`src/rtl/mcp3008.sv`:
```
`default_nettype none
// ============================================================================
// Module   : mcp3008
// Purpose  : Round-robin poller for an MCP3008 SPI ADC; SCLK = CLK50/128.
// Options  : define MCP3008_DIFF_EN for differential conversions.
// Revision : 1.0 - initial release
// ============================================================================
module mcp3008 #(
    parameter int SCLK_N     = 7,
    parameter int N          = 10,
    parameter int CHANNELS   = 2,
    parameter int FRAME_BITS = 24
) (
    input  logic                         CLK50,
    input  logic                         reset,
    input  logic                         SPI_IN,
    output logic                         SPI_OUT,
    output logic                         SCLK,
    output logic                         CS_n,
    output logic [CHANNELS-1:0][N-1:0]   adc_out
);

    localparam int CW        = (CHANNELS > 1) ? $clog2(CHANNELS) : 1;
    localparam int BW        = $clog2(FRAME_BITS);
    localparam int START_POS = FRAME_BITS - 8;

    localparam logic [SCLK_N-1:0] CNT_RISE = {1'b0, {(SCLK_N-1){1'b1}}};
    localparam logic [SCLK_N-1:0] CNT_WRAP = {SCLK_N{1'b1}};
    localparam logic [BW-1:0]     BIT_LAST = BW'(FRAME_BITS - 1);
    localparam logic [CW-1:0]     CH_LAST  = CW'(CHANNELS - 1);

`ifdef MCP3008_DIFF_EN
    localparam logic SGL_DIFF = 1'b0;
`else
    localparam logic SGL_DIFF = 1'b1;
`endif

    typedef enum logic [0:0] {
        ST_GAP  = 1'b0,
        ST_XFER = 1'b1
    } state_t;

    state_t                       state_q, state_d;
    logic [SCLK_N-1:0]            cnt_q, cnt_d;
    logic                         gap_q, gap_d;
    logic [BW-1:0]                bit_q, bit_d;
    logic [FRAME_BITS-1:0]        sh_q, sh_d;
    logic                         done_q, done_d;
    logic [CW-1:0]                ch_q, ch_d;
    logic                         cs_n_q, cs_n_d;
    logic                         mosi_q, mosi_d;
    logic [CHANNELS-1:0][N-1:0]   adc_q, adc_d;

    logic                         w_rise;
    logic                         w_fall;
    logic [FRAME_BITS-1:0]        w_cmd;

    assign w_rise = (cnt_q == CNT_RISE);
    assign w_fall = (cnt_q == CNT_WRAP);

    // Command word: start bit, SGL/DIFF, then the 3-bit channel select.
    always_comb begin
        w_cmd                    = '0;
        w_cmd[START_POS]         = 1'b1;
        w_cmd[START_POS-1]       = SGL_DIFF;
        w_cmd[START_POS-2 -: 3]  = 3'(ch_q);
    end

    always_comb begin
        state_d = state_q;
        cnt_d   = cnt_q + 1'b1;
        gap_d   = gap_q;
        bit_d   = bit_q;
        sh_d    = sh_q;
        done_d  = 1'b0;
        ch_d    = ch_q;
        cs_n_d  = cs_n_q;
        mosi_d  = mosi_q;
        adc_d   = adc_q;

        // Result is committed one cycle after the final sample, before ch advances.
        if (done_q) begin
            adc_d[ch_q] = sh_q[N-1:0];
        end

        case (state_q)
            ST_GAP: begin
                if (w_fall) begin
                    if (gap_q) begin
                        state_d = ST_XFER;
                        gap_d   = 1'b0;
                        bit_d   = BIT_LAST;
                        cs_n_d  = 1'b0;
                        mosi_d  = w_cmd[BIT_LAST];
                    end else begin
                        gap_d   = 1'b1;
                    end
                end
            end
            ST_XFER: begin
                if (w_rise) begin
                    sh_d   = (sh_q << 1) | FRAME_BITS'(SPI_IN);
                    done_d = (bit_q == '0);
                end
                if (w_fall) begin
                    if (bit_q == '0) begin
                        state_d = ST_GAP;
                        cs_n_d  = 1'b1;
                        mosi_d  = 1'b0;
                        ch_d    = (ch_q == CH_LAST) ? '0 : ch_q + 1'b1;
                    end else begin
                        bit_d   = bit_q - 1'b1;
                        mosi_d  = w_cmd[bit_q - 1'b1];
                    end
                end
            end
            default: begin
                state_d = ST_GAP;
            end
        endcase
    end

    always_ff @(posedge CLK50) begin
        if (reset) begin
            state_q <= ST_GAP;
            cnt_q   <= '0;
            gap_q   <= 1'b0;
            bit_q   <= '0;
            sh_q    <= '0;
            done_q  <= 1'b0;
            ch_q    <= '0;
            cs_n_q  <= 1'b1;
            mosi_q  <= 1'b0;
            adc_q   <= '0;
        end else begin
            state_q <= state_d;
            cnt_q   <= cnt_d;
            gap_q   <= gap_d;
            bit_q   <= bit_d;
            sh_q    <= sh_d;
            done_q  <= done_d;
            ch_q    <= ch_d;
            cs_n_q  <= cs_n_d;
            mosi_q  <= mosi_d;
            adc_q   <= adc_d;
        end
    end

    assign SCLK    = cnt_q[SCLK_N-1];
    assign CS_n    = cs_n_q;
    assign SPI_OUT = mosi_q;
    assign adc_out = adc_q;

endmodule
`default_nettype wire

```
`config.mk`:
```
export PLATFORM = asap7
export DESIGN_NAME = mcp3008
export DESIGN_NICKNAME = d
export VERILOG_FILES = /design/src/rtl/mcp3008.sv
export SDC_FILE = /design/constraint.sdc
export NUM_CORES = 1
export LEC_CHECK = 0
export ABC_AREA = 0
export ABC_CLOCK_PERIOD_IN_PS = 344
export CAP_MARGIN = 20
export CORE_ASPECT_RATIO = 1.25
export CORE_UTILIZATION = 41
export CORNER = BC
export CTS_CLUSTER_DIAMETER = 25
export DETAILED_ROUTE_END_ITERATION = 12
export DONT_BUFFER_PORTS = 1
export GPL_TIMING_DRIVEN = 0
export PLACE_DENSITY_LB_ADDON = 0.2
export SLEW_MARGIN = 20
export SYNTH_ARGS = -nofsm -noshare
export SYNTH_HDL_FRONTEND = slang
export SYNTH_SLANG_ARGS = --single-unit
```
`constraint.sdc`:
```
# times in ps, capacitances in fF
create_clock -name CLK50 -period 344 [get_ports CLK50]
set_clock_uncertainty 20 [all_clocks]
set_input_delay 34.4 -clock CLK50 [delete_from_list [all_inputs] [get_ports CLK50]]
set_output_delay 34.4 -clock CLK50 [all_outputs]
set_load 2 [all_outputs]
```
== Word-level counts from Yosys, hierarchy flattened ==
Cells that the tools add are included.

* Register bits: 48
* Input bits: 3
* Bits in writable memories: 0
* Bits in latches: 0
* Memory bits (read-only): 0
* Output and inout bits: 23
* Memories kept: 0

* Add/subtract/negate cells: 3
* $mul: 0
* Divide/modulo/power cells: 0
* Bitwise operators: 3
* Muxes and demuxes: 25
* Order comparisons: 3
* Shift operators: 0
* Equal/unequal tests: 7
* Reduce and logical (&&, ||, !) cells: 9

{| class="wikitable"
|+ Operators with widths
! kind !! count
|-
| 20-bit bitwise mux || 1
|-
| 5-bit 2-to-1 mux || 4
|-
| 1-bit 2-to-1 mux || 13
|-
| 10-bit demux with 1-bit select || 1
|-
| 10-bit 2-to-1 mux || 1
|-
| 10-bit by 1-bit OR with 10-bit output || 1
|-
| 5-bit one-hot mux with 2 select lines || 1
|-
| 4-bit AND reduction || 2
|-
| 7-bit by 1-bit adder with 7-bit output, second input constant || 1
|-
| 7-bit by 6-bit equality test with 1-bit output, second input constant || 1
|-
| 7-bit equality test, second input constant || 1
|-
| 5-bit by 6-bit less-than comparator with 1-bit output, second input constant || 1
|-
| 2-bit inequality test, second input constant || 3
|-
| 1-bit one-hot mux with 2 select lines || 3
|-
| 3-bit AND reduction || 2
|-
| 1-bit binary-select mux with 5-bit select || 1
|-
| 5-bit zero test || 1
|-
| 5-bit by 1-bit subtractor with 5-bit output, second input constant || 1
|-
| 2-bit by 1-bit inequality test with 1-bit output, second input constant || 2
|-
| 2-bit AND reduction || 2
|-
| 3-bit OR reduction || 1
|-
| 1-bit by 2-bit less-than comparator with 1-bit output, second input constant || 1
|-
| 1-bit inverter || 2
|-
| 1-bit adder, second input constant || 1
|-
| other kinds (2) || 2
|}

== Longest topological paths before layout ==
Gate-level depths: netlist (run 1).

* Depth in word-level cells: 6
* Gate-level depth with buffers: 6

== Least setup slack after synthesis (run 1) ==
Ideal clock, no wire load.

* Path kind: flip-flop to flip-flop
* Start point: reg cnt_q[0]
* End point: reg sh_q[9]
* Arrival: 162.1 ps
* Period minus slack after synthesis: 197.3 ps
* Data required time: 308.8 ps
* Cell stages (with the launch flop): 6
* Setup time: 15.2 ps
* Slack: 146.7 ps
* Path through: DFFHQNx1 > OR4x1 > OR5x1 > BUFx6f > NAND2x1 > OA211x2

* Word-level cells in the longest chain between the ends: 2

{| class="wikitable"
|+ Ends and longest elaborated chain
! what !! RTL line !! text
|-
| from (decl) || 44 || <nowiki>logic [SCLK_N-1:0] cnt_q, cnt_d;</nowiki>
|-
| from (signal assigned) || 137 || <nowiki>cnt_q <= cnt_d;</nowiki>
|-
| 7-bit by 6-bit equality test with 1-bit output || 58 || <nowiki>assign w_rise = (cnt_q == CNT_RISE);</nowiki>
|-
| 2-bit AND reduction (no line) || n/a ||
|-
| to (signal assigned) || 129 || <nowiki>sh_q <= '0;</nowiki>
|-
| to (signal assigned) || 140 || <nowiki>sh_q <= sh_d;</nowiki>
|-
| to (decl) || 47 || <nowiki>logic [FRAME_BITS-1:0] sh_q, sh_d;</nowiki>
|}

Every way passes these cells.
A chain may end at the register's enable or synchronous reset.

== Worst setup path in the final report (run 1) ==
* Start point: reg cnt_q[0]
* End point: reg sh_q[0]

The elaborated chain is that of the path after synthesis.

==> flow_summary.toml, run 1 <==
[floorplanning]
rows = 35
coreArea_um2 = 72.0
die-area_um2 = 112
die_h_um = 11.6
die_w_um = 9.69
ioPinCount = 26
start_util_pct = 42.1

[sta]
worst_pin_slew_ps = 45.3
hold_violations = 0
finalMaxSlewViolations = 0
min_period_over_period_pct = 63.2
grt_setup_unrepaired = "false"
setup_viol = 0
relSlewSlack_pct = 85.8
tns_ps = 0
period_needed_ps = 217
hold_ws_ps = 4.08
fmax_mhz = 4600

[finish]
nets = 248
fin_cells = 315
antennaDiodeCount = 0
nFillCells = 413
syn_to_final_growth_pct = 10.2
drive_above_1_share_pct = 31.4

[placement]
place_congestion = 0.530
dp_cells = 303
portBuffers = 0
dp_hpwl_um = 361

[synthesis]
syn-num-nets = 236
syn_area_per_cell_um2 = 0.130
yosysWarnings = 1
yosys_most_used_dff = "DFFHQNx1"
synth_seq_cells = 48
netlist_area_um2 = 30.3
synthArstFlopShare_pct = 0
syn_inst = 233
synth.distinct_cells = 29
ys_seq_area_share_pct = 46.2

[critical_path]
crit_type = "flip-flop to flip-flop"
critPathSlowestCell = "DFFHQNx1"
r2r.worst_path.cells = 6
critPathMaxFanout = 10
path_buf_inv = 2
crit_chain = "OR4x1 -> OR5x1 -> BUFx6f -> NAND2x1 -> OA211x2 -> BUFx2"
crit_cells = 6
cp.arrival_ps = 231
critPathCaptureType = "flip-flop"
critPathTopFamily = "simple AND/OR/NAND/NOR gates"
crit_path_start_kind = "flip-flop"
slowest_delay_ps = 52
crit_required_ps = 358

[global_route]
grt_pass1_vias = 1664
grt_overflow = 0
grt.total_usage_pct = 5.52
grt_max_degree = 14
grt_first_pass_wirelength_um = 780

[detailed_routing]
ant_nets = 0
drt_wl_total_um = 504
drc = 0
first_pass_iters = 2
routed_via_density = 5.99
vias = 1887
drt_iter0_drc = 33
wl_per_cell_um = 1.60

[clock_network]
path_clk_slew_ps = 30
clock_latency_ps = 41
cts_sinks = 48
cts_buffers = 5
cts_tree = "built"
htree_num_levels = 2
clock_path_buffers = 2
cts_root_buf = "BUFx2"

[min_path]
min_delay_path_depth = 3
min_path_type = "input port to flip-flop"

[power_and_ir_drop]
leakage_nw = 21.7
vdd_drop_max_mv = 2.28
cellPowerDensity_nw_per_um2 = 9960
p_total_mw = 0.332

[run]
maxCapViolations = 0

[run_status]
outcome = "finished, final reports clean"
## cell usage in the layout (no fill, tap or decap), types with 7 or more instances in the layout
cell and count:
AND3x1 7, BUFx2 21, DFFHQNx1 48, INVx1 44, NAND2x1 24, NOR2x1 7
OA211x2 31, OR3x1 13
## per-stage QoR
step / cell area (um^2) / setup WS (ps) / utilization (%)
after global routing: 33.4 / 120 / 46.4
after CTS: 33.4 / 127 / 46.4
final: 33.4 / 127 / 46.4
after global placement: 32.3 / 139 / 44.9
after floorplan: 30.3 / 147 / -
after detailed placement: 32.3 / 139 / 44.9
## flip-flops by register name, summed over array words and instances (netlist names), 5 cells and up
name     cells
cnt_q        7
sh_q        10
adc_out     20
bit_q        5
## where the power goes
| part | internal (mW) | total, mW | switching (mW) |
|---|---|---|---|
| clock | 0.0432 | 0.108 | 0.0650 |
| sequential | 0.211 | 0.213 | 0.00213 |
| combinational | 0.00533 | 0.0108 | 0.00544 |
## tightest hold or removal path: stages
cell and delay [ps]:
BUFx2 11, OA211x2 21, BUFx2 13
## cell type report
cell class / count / area (um^2) / share of cell area, %
timing repair buffer: 5 / 0.365 / 1.09
buffer: 15 / 1.28 / 3.85
inverter: 44 / 1.92 / 5.77
multi-input combinational: 126 / 13.1 / 39.2
tap: 70 / 2.04 / 6.12
sequential: 48 / 14.0 / 42.0
clock buffer: 7 / 0.671 / 2.01
## layer usage
layer  track usage [%]  wire (um)  vias to the layer above
M7                   0          0                        -
M5                1.74         15                        0
M3                11.3        261                       65
M1                   -          -                      798
M4                2.03         32                       18
M6                   0          0                        0
M2                11.9        195                     1006
## cells by family after synthesis
logic type,after synthesis,synth area share [%]
AND/OR/NAND/NOR,71,21.7
buffers and inverters,59,10.6
AO/OA/AOI/OAI,52,19.9
flip-flops,48,46.2
XOR/XNOR,3,1.59
## path summary, 6_finish.rpt
| path | from | end | slack [ps] |
|---|---|---|---|
| worst max-delay path | cnt_q[0]$_SDFF_PP0_ | sh_q[0]$_SDFFE_PP0P_ | 127 |
| worst min-delay path | SPI_IN | sh_q[0]$_SDFFE_PP0P_ | 4 |
| worst max register to register | cnt_q[0]$_SDFF_PP0_ | sh_q[0]$_SDFFE_PP0P_ | 127 |
| worst min register to register | cnt_q[3]$_SDFF_PP0_ | cnt_q[3]$_SDFF_PP0_ | 27 |
## what timing repair did
item / in CTS / in global routing
resized for setup: 0 / 0
setup buffers: 0 / 0
hold endpoints to repair: 7 / 0
hold buffers: 5 / 0
## cell usage after synthesis, drive strengths merged, types with 2 or more instances
master	n	area, um^2
XOR2	2	0.321
OAI21	2	0.233
OA21	6	0.612
AND3	7	0.612
OR3	14	1.24
NOR3	2	0.321
AND2	6	0.525
OA211	31	3.62
BUF	15	1.28
AOI21	3	0.350
INV	44	1.92
NOR2	7	0.612
AO221	2	0.306
AO21	6	0.525
OR4	3	0.321
NAND2	24	2.10
AND5	2	0.233
DFFHQN	48	14.0
AND4	4	0.408
Power figures use the tool's default switching activity.
==> inputs of run 2 (changes only) <==
--- a/config.mk
+++ b/config.mk
@@ -6,7 +6,7 @@
 export NUM_CORES = 1
 export LEC_CHECK = 0
 export ABC_AREA = 0
-export ABC_CLOCK_PERIOD_IN_PS = 344
+export ABC_CLOCK_PERIOD_IN_PS = 223
 export CAP_MARGIN = 20
 export CORE_ASPECT_RATIO = 1.25
 export CORE_UTILIZATION = 41
==> constraint.sdc (replaced) <==
# times in ps, capacitances in fF
create_clock -name CLK50 -period 223 [get_ports CLK50]
set_clock_uncertainty 20 [all_clocks]
set_input_delay 22.3 -clock CLK50 [delete_from_list [all_inputs] [get_ports CLK50]]
set_output_delay 22.3 -clock CLK50 [all_outputs]
set_load 2 [all_outputs]
==> flow_summary.toml, run 2 (synthesized netlist as in run 1, its figures left out) <==
[placement]
portBuffers = 0
dp_cells = 303
place_congestion = 0.530
dp_hpwl_um = 361

[detailed_routing]
routed-wl-m3_um = 264
routed_via_density = 6.05
first_pass_iters = 2
wl_m2_um = 195
vias = 1918
wl_per_cell_um = 1.60
ant_nets = 0
drc = 0
dr_wl_m4_um = 31
drt_iter0_drc = 24
drt_wl_total_um = 506

[finish]
largest_register_ffs = 20
fin_cells = 317
nFillCells = 416
syn_to_final_growth_pct = 10.7
drive_above_1_share_pct = 32.4
antennaDiodeCount = 0
nets = 250
final_common_cell = "DFFHQNx1"
final-seq-area_um2 = 14.0
most-common-layout-cells = "47 x DFFHQNx1, 44 x INVx1, 31 x OA211x2, 24 x NAND2x1, 23 x BUFx2"
multi_input_area_um2 = 13.1
post-route-util_pct = 46.6

[floorplanning]
ioPinCount = 26
die-area_um2 = 112
die_w_um = 9.69
rows = 35
start_util_pct = 42.1
coreArea_um2 = 72.0
die_h_um = 11.6

[sta]
hold_violations = 0
fmax_mhz = 4610
tns_ps = 0
worst_pin_slew_ps = 44.9
grt_setup_unrepaired = "false"
relSlewSlack_pct = 86.0
period_needed_ps = 217
setup_viol = 0
min_period_over_period_pct = 97.2
finalMaxSlewViolations = 0

[critical_path]
cp.arrival_ps = 230
rr_startpoint = "cnt_q[0]$_SDFF_PP0_"
crit_required_ps = 237
crit_path_start_kind = "flip-flop"
crit_type = "flip-flop to flip-flop"
critPathMaxFanout = 10
rrSetupSlack_ps = 6
r2r.worst_path.cells = 6
critPathCaptureType = "flip-flop"
worst_r2r_endpoint = "sh_q[0]$_SDFFE_PP0P_"

[run]
maxCapViolations = 0

[global_route]
grt_first_pass_wirelength_um = 784
grt_pass1_vias = 1676
grt_max_degree = 14
grt_overflow = 0
grt.total_usage_pct = 5.56

[min_path]
holdCritStartpoint = "SPI_IN"
hold_end = "sh_q[0]$_SDFFE_PP0P_"
min_path_type = "input port to flip-flop"
min_delay_path_depth = 4

[power_and_ir_drop]
cellPowerDensity_nw_per_um2 = 15300
leakage_nw = 21.9
vdd_drop_max_mv = 3.52

[clock_network]
cts_setup_buffers = 0
cts_buffers = 5
cts_root_buf = "BUFx2"
path_clk_slew_ps = 30
cts_tree = "built"
clock_path_buffers = 2
clock_latency_ps = 41
cts_sinks = 48
htree_num_levels = 2

[run_status]
outcome = "finished, final reports clean"
[run 2: cell types whose count changed in the layout (fill, tap and decap cells not counted), sizes merged]
cell / change
BUF: +2
[run 2: worst max-delay path by stage]
| stage | from | endpoint | slack [ps] |
|---|---|---|---|
| 6_report | cnt_q[0]$_SDFF_PP0_ | sh_q[0]$_SDFFE_PP0P_ | 6 |
| 5_1_grt | cnt_q[0]$_SDFF_PP0_ | sh_q[0]$_SDFFE_PP0P_ | 0.4 |
| 4_1_cts | cnt_q[0]$_SDFF_PP0_ | sh_q[0]$_SDFFE_PP0P_ | 6 |
| 3_5_place_dp | cnt_q[0]$_SDFF_PP0_ | sh_q[2]$_SDFFE_PP0P_ | 18 |
| 3_3_place_gp | cnt_q[0]$_SDFF_PP0_ | sh_q[0]$_SDFFE_PP0P_ | 18 |
| 2_1_floorplan | cnt_q[0]$_SDFF_PP0_ | sh_q[9]$_SDFFE_PP0P_ | 26 |
[run 2: through the flow]
step	power (mW)	hold slack, ps	cell area, um^2	setup WS, ps
floorplan	0.355	13.4	30.3	25.7
global placement	0.357	13.6	32.3	18.2
detailed placement	0.357	13.6	32.3	17.7
CTS	0.516	3.24	33.5	6.16
global route	0.526	2.92	33.5	0.405
finish	0.514	3.94	33.5	6.22
[run 2: metal layers]
| metal | GRT usage, % | up-vias | share of wire [%] |
|---|---|---|---|
| M1 | - | 802 | - |
| M2 | 11.9 | 1035 | 39 |
| M3 | 11.4 | 63 | 52 |
| M4 | 2.03 | 18 | 6.1 |
| M5 | 1.74 | 0 | 3.0 |
| M6 | 0 | 0 | 0 |
| M7 | 0 | - | 0 |
[run 2: critical path, cell delays in order (launching register included)]
cell and delay, ps:
DFFHQNx2 54, OR4x1 32, OR5x1 40, BUFx6f 21
NAND2x1 8, OA211x2 20, BUFx2 13
[run 2: layout make-up]
class	instances	share of cell area (%)
Sequential cell	48	41.8
Buffer	15	3.83
Inverter	44	5.74
Tap cell	70	6.09
Multi-Input combinational cell	126	39.0
Timing Repair Buffer	7	1.52
Clock buffer	7	2.00
[run 2: power breakdown]
group / internal (mW) / switching (mW) / total (mW)
logic: 0.00901 / 0.00861 / 0.0176
clock network: 0.0667 / 0.100 / 0.167
registers: 0.326 / 0.00331 / 0.329
[run 2: timing repair]
action / CTS / global route
endpoints found under the hold margin: 8 / 0
setup endpoints to repair: 0 / 1
hold buffers: 7 / 0
gates resized for setup: 0 / 1
